===== src/rtl/pipeline_stall_ctrl.sv =====
// Stall/flush sequencer for the 5-stage pipeline: load-use bubbles, branch squash,
// multdiv freeze with timeout abort, and a saturating stall-cycle counter.
module pipeline_stall_ctrl #(
    parameter int MD_TIMEOUT = 64,
    parameter int CNT_W      = 32
) (
    input  logic             clock,
    input  logic             reset,
    input  logic             is_bypass_hazard,
    input  logic             dx_is_md,
    input  logic             md_ready,
    input  logic             branch_taken,
    output logic             pc_en,
    output logic             fd_en,
    output logic             dx_en,
    output logic             dx_bubble,
    output logic             fd_flush,
    output logic             xm_bubble,
    output logic             md_start,
    output logic             md_timeout,
    output logic [CNT_W-1:0] stall_cycles
);

    localparam int WC_W = $clog2(MD_TIMEOUT);
    localparam logic [WC_W-1:0] WC_LAST = WC_W'(MD_TIMEOUT - 1);

    localparam logic [0:0] S_RUN     = 1'b0;
    localparam logic [0:0] S_MD_WAIT = 1'b1;

    logic [0:0]       r_state;
    logic [0:0]       w_state_nxt;
    logic [WC_W-1:0]  r_wait_cnt;
    logic [WC_W-1:0]  w_wait_nxt;
    logic             r_md_timeout;
    logic             w_abort;
    logic             w_md_start;
    logic [CNT_W-1:0] r_stall_cycles;

    always_comb begin
        pc_en       = 1'b1;
        fd_en       = 1'b1;
        dx_en       = 1'b1;
        dx_bubble   = 1'b0;
        fd_flush    = 1'b0;
        xm_bubble   = 1'b0;
        w_md_start  = 1'b0;
        w_abort     = 1'b0;
        w_state_nxt = r_state;
        w_wait_nxt  = r_wait_cnt;
        case (r_state)
            S_RUN: begin
                // A taken branch squashes the hazard instruction, so it outranks everything.
                if (branch_taken) begin
                    fd_flush  = 1'b1;
                    dx_bubble = 1'b1;
                end else if (dx_is_md) begin
                    w_md_start  = 1'b1;
                    pc_en       = 1'b0;
                    fd_en       = 1'b0;
                    dx_en       = 1'b0;
                    xm_bubble   = 1'b1;
                    w_state_nxt = S_MD_WAIT;
                    w_wait_nxt  = '0;
                end else if (is_bypass_hazard) begin
                    pc_en     = 1'b0;
                    fd_en     = 1'b0;
                    dx_bubble = 1'b1;
                end
            end
            default: begin
                if (md_ready) begin
                    w_state_nxt = S_RUN;
                end else if (r_wait_cnt == WC_LAST) begin
                    xm_bubble   = 1'b1;
                    w_abort     = 1'b1;
                    w_state_nxt = S_RUN;
                end else begin
                    pc_en      = 1'b0;
                    fd_en      = 1'b0;
                    dx_en      = 1'b0;
                    xm_bubble  = 1'b1;
                    w_wait_nxt = r_wait_cnt + 1'b1;
                end
            end
        endcase
    end

    assign md_start     = w_md_start & reset;
    assign md_timeout   = r_md_timeout;
    assign stall_cycles = r_stall_cycles;

    always_ff @(posedge clock or negedge reset) begin
        if (!reset) begin
            r_state        <= S_RUN;
            r_wait_cnt     <= '0;
            r_md_timeout   <= 1'b0;
            r_stall_cycles <= '0;
        end else begin
            r_state    <= w_state_nxt;
            r_wait_cnt <= w_wait_nxt;
            if (w_abort)
                r_md_timeout <= 1'b1;
            if (!pc_en && (r_stall_cycles != {CNT_W{1'b1}}))
                r_stall_cycles <= r_stall_cycles + 1'b1;
        end
    end

endmodule


===== config.mk =====
export PLATFORM = asap7
export DESIGN_NAME = pipeline_stall_ctrl
export DESIGN_NICKNAME = d
export VERILOG_FILES = /design/src/rtl/pipeline_stall_ctrl.sv
export SDC_FILE = /design/constraint.sdc
export NUM_CORES = 1
export LEC_CHECK = 0
export BUFFER_PORTS_ARGS = -buffer_cell BUFx2_ASAP7_75t_R
export CORE_MARGIN = 1
export CORE_UTILIZATION = 60
export CORNER = TC
export DETAILED_ROUTE_END_ITERATION = 8
export PLACE_DENSITY = 0.82
export SLEW_MARGIN = 10
export SYNTH_ARGS = -nofsm -noshare
export SYNTH_HDL_FRONTEND = slang
export SYNTH_SLANG_ARGS = --single-unit
export TNS_END_PERCENT = 20

===== constraint.sdc =====
# times in ps, capacitances in fF
create_clock -name clock -period 640 [get_ports clock]
set_input_delay 32 -clock clock [delete_from_list [all_inputs] [get_ports clock]]
set_output_delay 32 -clock clock [all_outputs]
set_load 2 [all_outputs]

# Word level (Yosys, flattened, before mapping)
# Cells that the tools add are included.
word_totals:
  reg_bits: 40
  in_bits: 6
  output_inout_bits: 40
  elab_cells: 46
op_classes:
  add_sub_neg: 2
  eq_ne: 5
  mux: 30
  bitwise: 1
  reduce_logical: 4
ops:
  columns: ["op", "n"]
  rows:
  - ["adder 32 x 1 -> 32 bit, second input constant", 1]
  - ["inequality test 32 bit, second input constant", 1]
  - ["two-way mux 6 bit", 5]
  - ["two-way mux 1 bit", 25]
  - ["adder 6 x 1 -> 6 bit, second input constant", 1]
  - ["equality test 6 bit, second input constant", 1]
  - ["inequality test 2 bit, second input constant", 2]
  - ["AND reduction 4 bit", 1]
  - ["inequality test 2 x 1 -> 1 bit, second input constant", 1]
  - ["nonzero test 2 bit", 1]
  - ["AND 1 bit", 1]
  - ["logical AND 1 bit", 1]
  - ["zero test 1 bit", 1]

# Depth between registers and ports, before layout
# Gate-level depths: netlist (run 1).
logic_depth:
  ltp_word: 6
  mapped_depth: 7
  depth_no_buf: 6

# Worst setup path after synthesis (run 1)
# OpenSTA, ideal clock, no wires.
synth_timing:
  path_kind: "reg-to-reg"
  from: "register r_wait_cnt[0]"
  to: "register r_stall_cycles[29], in the netlist stall_cycles[29]"
  setup_ps: 27.0
  arrival_ps: 286.4
  t_required_ps: 613.0
  path_slack_ps: 326.6
  stages_incl_launch_ff: 7
  n_path_buf: 1
  synth_period_minus_slack_ps: 313.4
  cell_sequence: "DFFASRHQNx1 OR5x1 OAI21x1 AO32x1 BUFx2 OR5x1 XNOR2x1"
synth_between:
  elab_chain_cells: 6
synth_lines:
  columns: ["item", "line", "rtl"]
  rows:
  - ["from (decl)", "32", "logic [WC_W-1:0] r_wait_cnt;"]
  - ["from (signal assigned)", "100", "r_wait_cnt <= w_wait_nxt;"]
  - ["equality test 6 bit", "73", "end else if (r_wait_cnt == WC_LAST) begin"]
  - ["two-way mux 1 bit", "73", null]
  - ["two-way mux 1 bit", "71", "if (md_ready) begin"]
  - ["two-way mux 1 bit", "50", "case (r_state)"]
  - ["zero test 1 bit", "103", "if (!pc_en && (r_stall_cycles != {CNT_W{1'b1}}))"]
  - ["logical AND 1 bit", "103", null]
  - ["to (signal assigned)", "104", "r_stall_cycles <= r_stall_cycles + 1'b1;"]
  - ["to (decl)", "37", "logic [CNT_W-1:0] r_stall_cycles;"]
# Every way passes these cells.
# A chain may end at the register's enable or synchronous reset.

# Worst setup path in the final report (run 1)
layout_timing:
  from: "register r_wait_cnt[0]"
  to: "register r_stall_cycles[23], in the netlist stall_cycles[23]"
# Same word-level chain as after synthesis.

==> results of run 1 <==
[worst reg2reg max path, delay by kind of cell, from the launching register on]
kind            cells  stage delay [ps]
compound gates      2              153
simple gates        2              125
flops               1               85
xor+xnor            1               39
[through the flow]
stage | area (sq um) | total power, mW | hold WS (ps) | cells | utilization
6_report | 38.20 | 0.1959 | 5.855 | 351 | 0.7577
5_1_grt | 38.20 | 0.2030 | 8.748 | 351 | 0.7577
4_1_cts | 38.20 | 0.1970 | 9.198 | 351 | 0.7577
3_5_place_dp | 37.51 | 0.1595 | 59.80 | 343 | 0.7441
3_3_place_gp | 37.51 | 0.1587 | 59.62 | 343 | 0.7441
2_1_floorplan | 33.34 | 0.1405 | 10.84 | 253 | -
[final cells by class]
class,count,area share
sequential,40,0.3969
multi-input combinational,126,0.3679
timing repair buffer,45,0.08588
inverter,40,0.04580
tie,40,0.04580
tap,52,0.03969
clock buffer,8,0.01794
[final timing paths]
path                                    endpoint  cells past startpoint        startpoint
max in group asynchronous       stall_cycles[18]                      1             reset
worst max-delay path            stall_cycles[23]                      5     r_wait_cnt[0]
min in group clock                    md_timeout                      3          md_ready
worst min-delay path               r_wait_cnt[2]                      1             reset
worst min register to register  stall_cycles[31]                      1  stall_cycles[31]
worst max register to register  stall_cycles[23]                      5     r_wait_cnt[0]
[registers in the layout, summed over array words and instances, names as in the netlist]
name          count
stall_cycles     32
r_state           1
r_wait_cnt        6
md_timeout        1
[Yosys cell counts, types with 2 or more instances]
master and number:
OR2x2 6, AND2x2 9, XNOR2x1 2, OAI21x1 10
NOR3x1 2, OR5x1 10, OR3x1 20, BUFx2 3
INVx1 40, OA21x2 3, AOI21x1 2, NAND2x1 2
AND3x1 2, XNOR2x2 22, AO21x1 4, OR4x1 18
BUFx3 3, DFFASRHQNx1 40, NOR2x1 10
[per-layer routing]
layer | global-route usage | share of wire | vias to the layer above | routed length (um)
M5 | 0.02367 | 0.032 | 0 | 17
M2 | 0.1766 | 0.37 | 1151 | 194
M4 | 0.03494 | 0.11 | 25 | 60
M1 | - | - | 834 | -
M7 | 0 | 0 | - | 0
M3 | 0.1470 | 0.48 | 140 | 257
M6 | 0 | 0 | 0 | 0
[cell families (layout without fill, tap and decap cells)]
group | after synthesis | count (layout) | synth area share
xor gates and xnor gates | 25 | 25 | 0.1276
AOI/OAI and AO/OA | 21 | 21 | 0.07235
DFF | 40 | 40 | 0.4793
other | 1 | 40 | 0.001382
and+or+nand+nor | 80 | 80 | 0.2442
buffers and inverters | 47 | 93 | 0.07512
[layout by cell type (no fill, tap or decap)]
cell,count
OR5x1,10
NOR2x1,10
AND2x2,9
INVx1,40
OAI21x1,10
DFFASRHQNx1,40
OA21x2,3
AOI21x1,2
AO21x1,4
NAND2x1,2
OR3x1,20
OR2x2,6
OA211x2,1
OR4x2,1
XNOR2x2,22
TIEHIx1,40
AO32x1,1
AND3x1,2
OR4x1,18
XNOR2x1,2
NOR3x1,2
BUFx8,1
BUFx2,52
XOR2x2,1
[report_power, final]
| part | internal, mW | switching [mW] | total (mW) |
|---|---|---|---|
| logic | 0.0318 | 0.0318 | 0.0637 |
| clock network | 0.0162 | 0.0225 | 0.0388 |
| registers | 0.0778 | 0.0157 | 0.0935 |
==> summary.txt, run 1 <==
Placement
  • GPL Wtd Cong: 0.5503
  • IO Port Bufs: 45
  • Pre-CTS setup slack: 231.2 ps
  • Hpwl dp: 404.4 um

Cells and area
  • Register area: 15.16 sq um
  • Fill cells: 265
  • Share of cells above drive strength 1: 0.3211
  • Nets@finish: 304
  • Multi-input logic area: 14.06 sq um
  • ANT cells: 0
  • Area Growth Syn to Fin: 20.74%

Global route
  • Vias in the first global route: 1907
  • Pin count of the biggest net entering global routing: 42
  • Global Route Usage Sum: 0.07758
  • Total grt overflow: 0
  • First-pass GRT wire length: 868 um

Detailed routing
  • Iter 0 DRT Violations: 78
  • Vias/cell: 6.125
  • Drt pass-1 iters: 4
  • Routed WL: 531 um
  • Avg WL per Cell: 1.513 um
  • Vias: 2150
  • Antenna viol nets, final: 0
  • # DRC: 0

Synthesis
  • Synth cell types: 25
  • Top cell type by total area after synthesis: DFFASRHQNx1
  • Share of Yosys cell area claimed by the top area cell type: 0.4793
  • Synth Flop Type: DFFASRHQNx1
  • Seq/Total Area, Yosys: 0.4793
  • Yosys warns: 1
  • Synthesized area: 31.64 sq um
  • Syn Area/Cell: 0.1478 sq um
  • Synth top area cells: DFFASRHQNx1 48%, XNOR2x2 11%, OR4x1 5.8%
  • Yosys reg bits: 40
  • Async S/R FF share, synth: 1.000
  • Cells after Synth: 214

Critical path
  • Crit path DAT: 454 ps
  • Reg2reg setup slack: 222 ps
  • Setup crit end kind: register
  • Crit Path Class: register to register
  • CP delay by family, top: compound AO/OA/AOI/OAI gates
  • CP bufs+invs: 0
  • Slowest Stage Delay on Critical Path: 121 ps
  • Crit start category: register
  • CP Max Fanout: 31
  • Critical Path, Cell by Cell: OR5x1 -> OAI21x1 -> AO32x1 -> NOR2x1 -> XNOR2x2
  • CP max stage cell: AO32x1
  • Required time worst endpoint: 677 ps

Clock network
  • Clock root buffer: BUFx2
  • Hold buffer count at CTS: 0
  • Worst skew pair latency: 53 ps
  • Clock-pin slew of the registers on the worst-case setup and hold paths: 34 ps
  • CTS max path bufs: 2
  • Cts repair resizes: 0
  • CTS Buf Count: 5
  • CTS tree: done
  • Clock sink count: 40
  • H-tree lvl count: 2
  • Postcts setup bufs: 0

STA
  • Relative slew slack: 0.3174
  • Slew Limit Fails: 0
  • RSZ-0062 raised after global routing: false
  • Worst-margin pin slew: 218.4 ps
  • TNS Setup: 0 ps
  • Fmax achieved: 2394 MHz
  • Worst Clk Skew: 5.775 ps
  • Period utilization: 0.6526
  • Final setup vio count: 0
  • Minimum clock period: 417.7 ps
  • PnR worst setup slack: 222.3 ps
  • Final hold violations: 0

Die
  • Initial core utilization: 0.6275
  • Core Box Area: 50.42 sq um
  • Ports: 46
  • Die Y: 9.261 um
  • Die Wd: 9.261 um
  • FP Rows: 26
  • Die Area: 85.77 sq um

Pwr
  • Power Dens Cells: 5129 mW/mm^2
  • Max VDD drop: 0.001237 V
  • P_leak: 23.76 nW

Hold path
  • Hold/Removal Path Class: input port to asynchronous set/reset pin

Run
  • Max_cap viols: 0

Outcome
  • Outcome: finished clean
No activity file was read; power rests on OpenSTA's default activity.
==> run 2, diff against run 1 <==
--- a/config.mk
+++ b/config.mk
@@ -5,12 +5,13 @@
 export SDC_FILE = /design/constraint.sdc
 export NUM_CORES = 1
 export LEC_CHECK = 0
+export ABC_AREA = 1
 export BUFFER_PORTS_ARGS = -buffer_cell BUFx2_ASAP7_75t_R
 export CORE_MARGIN = 1
-export CORE_UTILIZATION = 60
+export CORE_UTILIZATION = 59
 export CORNER = TC
 export DETAILED_ROUTE_END_ITERATION = 8
-export PLACE_DENSITY = 0.82
+export PLACE_DENSITY = 0.78
 export SLEW_MARGIN = 10
 export SYNTH_ARGS = -nofsm -noshare
 export SYNTH_HDL_FRONTEND = slang
==> constraint.sdc (replaced) <==
# times in ps, capacitances in fF
create_clock -name clock -period 415 [get_ports clock]
set_input_delay 20.75 -clock clock [delete_from_list [all_inputs] [get_ports clock]]
set_output_delay 20.75 -clock clock [all_outputs]
set_load 2 [all_outputs]
==> run 2 against run 1 <==
Against the previous run:
- total power grew 51%
- via count grew 48%
- die area grew 37%
- register-to-register slack lost 150 ps
- critical path depth grew 2
- sequential cell count is the same
- setup slack lost 170 ps
- clock power grew 77%
- highest routed layer unchanged
- worst hold slack gained 1.8 ps
- count of clock-buffer cells in the layout shrank 1
==> summary.txt, run 2 <==
Detailed routing
  • Avg WL per Cell: 1.692 um
  • Vias/cell: 6.174
  • Drt pass-1 iters: 2
  • Antenna viol nets, final: 0
  • Iter 0 DRT Violations: 33
  • Routed WL: 875 um
  • Vias: 3192
  • # DRC: 0

Clock network
  • Clock root buffer: BUFx2
  • Worst skew pair latency: 56 ps
  • CTS Buf Count: 5
  • CTS tree: done
  • Postcts setup bufs: 0
  • CTS max path bufs: 2
  • Clock-pin slew of the registers on the worst-case setup and hold paths: 39 ps
  • H-tree lvl count: 2
  • Clock sink count: 40

Pwr
  • Total Power: 295.9 uW
  • Power Dens Cells: 5516 mW/mm^2
  • Clock share of power: 0.232
  • Sw frac: 0.4159
  • Gate power share: 0.375
  • Reg power frac: 0.393
  • Max VDD drop: 0.002166 V
  • Internal Power: 172.8 uW
  • Net Sw Power: 123.1 uW
  • P_leak: 39.85 nW

Critical path
  • Slowest Stage Delay on Critical Path: 80 ps
  • Required time worst endpoint: 394 ps
  • Crit Path Class: register to primary output
  • CP max stage cell: DFFASRHQNx1
  • Crit path DAT: 345 ps
  • Crit path top cell by count: NAND2x1
  • Reg2reg end: stall_cycles[3]
  • CP delay by family, top: simple AND/OR/NAND/NOR gates
  • CP bufs+invs: 3
  • CP Max Fanout: 17
  • Critical Path, Cell by Cell: NOR2x1 -> NAND3x1 -> NAND2x1 -> NAND2x1 -> INVx3 -> BUFx3 -> BUFx2
  • Reg2reg setup slack: 73 ps
  • Worst Reg2Reg Path Length in Cells: 8
  • Crit start category: register
  • Setup crit end kind: primary output
  • FF-to-FF Start: stall_cycles[15]

Synthesis
  • Async S/R FF share, synth: 1.000
  • Seq/Total Area, Yosys: 0.3280
  • Share of Yosys cell area claimed by the top area cell type: 0.3280
  • Syn Area/Cell: 0.1277 sq um
  • Synth cell types: 25
  • Synthesized area: 46.23 sq um
  • Yosys warns: 1
  • Yosys reg bits: 40
  • Synth Flop Type: DFFASRHQNx1
  • Top cell type by total area after synthesis: DFFASRHQNx1
  • Synth top area cells: DFFASRHQNx1 33%, NAND2x1 16%, NOR2x1 11%
  • Cells after Synth: 362
  • Most common cell in the netlist: NAND2x1
  • Post-synth top cells: 85 x NAND2x1, 60 x NOR2x1, 48 x INVx1

STA
  • Period utilization: 0.8804
  • RSZ-0062 raised after global routing: false
  • TNS Setup: 0 ps
  • Hold_ws: 7.621 ps
  • Worst Clk Skew: 7.011 ps
  • Fmax achieved: 2737 MHz
  • PnR worst setup slack: 49.65 ps
  • Minimum clock period: 365.3 ps
  • Worst-margin pin slew: 130.4 ps
  • Final hold violations: 0
  • Relative slew slack: 0.5925
  • Final setup vio count: 0
  • Slew Limit Fails: 0

Cells and area
  • Nets@finish: 458
  • ANT cells: 0
  • Final core occ: 0.7053
  • Most frequent cells in the layout: 85 x NAND2x1, 60 x NOR2x1, 52 x BUFx2, 48 x INVx1, 43 x OAI21x1
  • Commonest non-fill, non-tap cell in the layout: NAND2x1
  • Share of cells above drive strength 1: 0.2671
  • Fill cells: 446
  • Area Growth Syn to Fin: 16.02%
  • Number of flip-flops in the largest register: 32

Placement
  • IO Port Bufs: 45
  • GPL Wtd Cong: 0.6204
  • Hpwl dp: 708.2 um
  • Pre-CTS setup slack: 78.64 ps

Die
  • Initial core utilization: 0.6079
  • Core Box Area: 76.05 sq um
  • Ports: 46
  • Die Area: 117.8 sq um
  • FP Rows: 32
  • Die Wd: 10.85 um
  • Die Y: 10.85 um

Global route
  • Vias in the first global route: 3038
  • Pin count of the biggest net entering global routing: 41
  • First-pass GRT wire length: 1.446 mm
  • Total grt overflow: 0
  • Global Route Usage Sum: 0.09425

Hold path
  • Hold/Removal Path Class: input port to register
  • Hold Startpoint: md_ready
  • Hold Path End: md_timeout
  • Hold Crit Depth: 4

Run
  • Max_cap viols: 0

Outcome
  • Outcome: finished clean
## run 2: changes by cell type after synthesis, sizes merged, moves of 3 or more
cell,previous run,this run
XNOR2,24,0
INV,40,49
OAI21,10,43
AO31,0,3
OR4,19,0
OR5,10,0
XOR2,1,20
NOR2,10,64
OR3,20,2
NAND2,2,104
AND2,9,4
## run 2: stage by stage
step	instances	cell area, sq um
after floorplan	401	47.94
after global placement	507	52.71
after detailed placement	507	52.71
after CTS	517	53.64
after global routing	517	53.64
final	517	53.64
## run 2: power groups by stage
stage	Clock, mW	Combinational (mW)	Sequential, mW
2_1_floorplan	0	0.0907	0.117
3_3_place_gp	0	0.110	0.119
3_5_place_dp	0	0.111	0.119
4_1_cts	0.0695	0.112	0.116
5_1_grt	0.0718	0.117	0.118
6_report	0.0686	0.111	0.116
## run 2: kinds of logic (layout without fill, tap and decap cells)
logic type      after synthesis  after routing  synth area share
xor+xnor                     20             20           0.06938
compound gates               59             59            0.1536
buf+inv                      57            109           0.06591
other cells                   1             40         0.0009461
flops                        40             40            0.3280
simple gates                185            185            0.3822
## run 2: routing by layer
| layer | track usage | wire, um | vias up |
|---|---|---|---|
| M7 | 0 | 0 | - |
| M5 | 0.02500 | 25 | 0 |
| M2 | 0.2002 | 318 | 1771 |
| M4 | 0.02073 | 56 | 32 |
| M1 | - | - | 1238 |
| M3 | 0.2088 | 475 | 151 |
| M6 | 0 | 0 | 0 |
## run 2: final cells by class
class / instances / area (sq um) / share of cell area
tie: 40 / 1.750 / 0.03262
clock inverter: 1 / 0.07290 / 0.001359
clock buffer: 7 / 0.7144 / 0.01332
timing repair buffer: 52 / 3.922 / 0.07312
multi-input combinational: 264 / 27.98 / 0.5216
sequential: 40 / 15.16 / 0.2827
tap: 64 / 1.866 / 0.03479
inverter: 49 / 2.172 / 0.04050
## run 2: timing repair
item,4_1_cts,5_1_grt
hold buffers,2,0
gates resized for setup,0,0
hold endpoints to repair,4,0
## run 2: worst max path at each step
stage / cells after the start / slack (ps) / start / end
after floorplan: 9 / 110 / stall_cycles[0] / stall_cycles[10]
after global placement: 8 / 86 / stall_cycles[25] / stall_cycles[1]
after detailed placement: 8 / 79 / stall_cycles[0] / stall_cycles[5]
after CTS: 7 / 49 / r_wait_cnt[3] / fd_en
after global routing: 7 / 35 / r_wait_cnt[3] / pc_en
final: 7 / 50 / r_wait_cnt[4] / fd_en
## run 2: tightest hold or removal path, delay by kind of cell
kind	cells	cell delay, ps
buffers and inverters	2	29
AOI/OAI and AO/OA	1	22
and+or+nand+nor	1	12
==> run 3, diff against run 2 <==
--- a/config.mk
+++ b/config.mk
@@ -11,6 +11,7 @@
 export CORE_UTILIZATION = 59
 export CORNER = TC
 export DETAILED_ROUTE_END_ITERATION = 8
+export HOLD_SLACK_MARGIN = 8.0
 export PLACE_DENSITY = 0.78
 export SLEW_MARGIN = 10
 export SYNTH_ARGS = -nofsm -noshare
==> run 3 against run 2 <==
Against the previous run:
- register-to-register slack barely moved
- sequential cell count unchanged
- via count increased by 0.22%
- sequential power about the same
- die area did not move
- global-route usage about the same
- core utilization grew 0.096 points
- sequential share of layout area barely moved
- worst hold slack improved by 4.1 ps
- first-iteration DRC count down 9.1%
- combinational power barely moved
- cell area rose by 0.14%
- critical path type unchanged
==> summary.txt, run 3 (synthesized netlist as in run 2, its figures left out) <==
Outcome
  • Outcome: finished clean

STA
  • Slew Limit Fails: 0
  • RSZ-0062 raised after global routing: false
  • Final setup vio count: 0
  • Worst Clk Skew: 7.113 ps
  • Final hold violations: 0
  • Fmax achieved: 2738 MHz
  • Worst-margin pin slew: 130.3 ps
  • PnR worst setup slack: 49.75 ps
  • TNS Setup: 0 ps
  • Relative slew slack: 0.5928
  • Minimum clock period: 365.2 ps
  • Period utilization: 0.8801

Pwr
  • Total Power: 296.2 uW
  • Power Dens Cells: 5514 mW/mm^2
  • P_leak: 39.92 nW
  • Max VDD drop: 0.002166 V

Detailed routing
  • Antenna viol nets, final: 0
  • Vias: 3199
  • # DRC: 0
  • Drt pass-1 iters: 2
  • Vias/cell: 6.176
  • Iter 0 DRT Violations: 30
  • Routed WL: 877 um
  • Avg WL per Cell: 1.693 um

Die
  • Die Y: 10.85 um
  • Die Area: 117.8 sq um
  • Core Box Area: 76.05 sq um
  • Ports: 46
  • Die Wd: 10.85 um
  • Initial core utilization: 0.6079
  • FP Rows: 32

Critical path
  • Crit path DAT: 345 ps
  • Setup crit end kind: primary output
  • FF-to-FF Start: stall_cycles[15]
  • CP max stage cell: DFFASRHQNx1
  • Worst Reg2Reg Path Length in Cells: 8
  • Required time worst endpoint: 394 ps
  • Crit Path Class: register to primary output
  • Slowest Stage Delay on Critical Path: 80 ps
  • Crit start category: register
  • Crit path top cell by count: NAND2x1
  • Critical Path, Cell by Cell: NOR2x1 -> NAND3x1 -> NAND2x1 -> NAND2x1 -> INVx3 -> BUFx3 -> BUFx2
  • Reg2reg end: stall_cycles[3]
  • Reg2reg setup slack: 73 ps
  • CP Max Fanout: 17

Clock network
  • CTS Buf Count: 5
  • CTS tree: done
  • Worst skew pair latency: 56 ps
  • Clock sink count: 40
  • Clock-pin slew of the registers on the worst-case setup and hold paths: 42 ps
  • Clock root buffer: BUFx2
  • H-tree lvl count: 2
  • CTS max path bufs: 2

Cells and area
  • Commonest non-fill, non-tap cell in the layout: NAND2x1
  • ANT cells: 0
  • Number of flip-flops in the largest register: 32
  • Multi-input logic area: 27.98 sq um
  • Most frequent cells in the layout: 85 x NAND2x1, 60 x NOR2x1, 53 x BUFx2, 48 x INVx1, 43 x OAI21x1
  • Fill cells: 450
  • Register area: 15.16 sq um
  • Share of cells above drive strength 1: 0.2687
  • Area Growth Syn to Fin: 16.18%
  • Nets@finish: 459

Run
  • Max_cap viols: 0

Global route
  • Pin count of the biggest net entering global routing: 41
  • Vias in the first global route: 3041
  • Total grt overflow: 0
  • First-pass GRT wire length: 1.448 mm
  • Global Route Usage Sum: 0.09437

Placement
  • IO Port Bufs: 45
  • Pre-CTS setup slack: 78.64 ps
  • Hpwl dp: 708.2 um
  • GPL Wtd Cong: 0.6204

Hold path
  • Hold/Removal Path Class: input port to asynchronous set/reset pin
[run 3: worst max path at each step]
stage | startpoint | endpoint | slack (ps) | cells after the start
floorplan | stall_cycles[0] | stall_cycles[10] | 110 | 9
global placement | stall_cycles[25] | stall_cycles[1] | 86 | 8
detailed placement | stall_cycles[0] | stall_cycles[5] | 79 | 8
CTS | r_wait_cnt[3] | fd_en | 49 | 7
global route | r_wait_cnt[3] | pc_en | 35 | 7
finish | r_wait_cnt[4] | fd_en | 50 | 7
[run 3: power by group]
part           total, mW  internal (mW)  leakage, nW  switching (mW)
registers          0.116         0.0968         6.09          0.0194
logic              0.111         0.0467         32.9          0.0645
clock network     0.0687         0.0294        0.895          0.0393
total              0.296          0.173         39.9           0.123
[run 3: layout make-up]
class	instances	area share
well taps	64	0.03474
flip-flops and latches	40	0.2823
clock inverters	1	0.001357
tie cells	40	0.03257
repair buffers	53	0.07438
clock buffers	7	0.01330
multi-input cells	264	0.5209
inverters	49	0.04045
[run 3: per-stage QoR]
step             util  cell area [sq um]  hold slack (ps)  cells
3_3_place_gp   0.6931              52.71            57.40    507
3_5_place_dp   0.6931              52.71            58.34    507
6_report       0.7063              53.71            11.70    518
5_1_grt        0.7063              53.71            15.28    518
4_1_cts        0.7063              53.71            14.22    518
2_1_floorplan       -              47.94          -0.4127    401
[run 3: layer usage]
layer	vias up	wire length (um)	GRT usage
M7	-	0	0
M1	1240	-	-
M3	160	475	0.2088
M5	0	25	0.02500
M4	32	56	0.02073
M6	0	0	0
M2	1767	319	0.2009
[run 3: worst max-delay path: cells and delay by family, from the launching register on]
kind	cells	cell delay, ps
buf+inv	3	94
flops	1	80
simple gates	4	111
[run 3: repair_timing]
item / 4_1_cts / 5_1_grt
setup endpoints to repair: 0 / 0
endpoints found under the hold margin: 42 / 0
setup buffers: 0 / 0
hold buffers: 3 / 0
resized for setup: 0 / 0
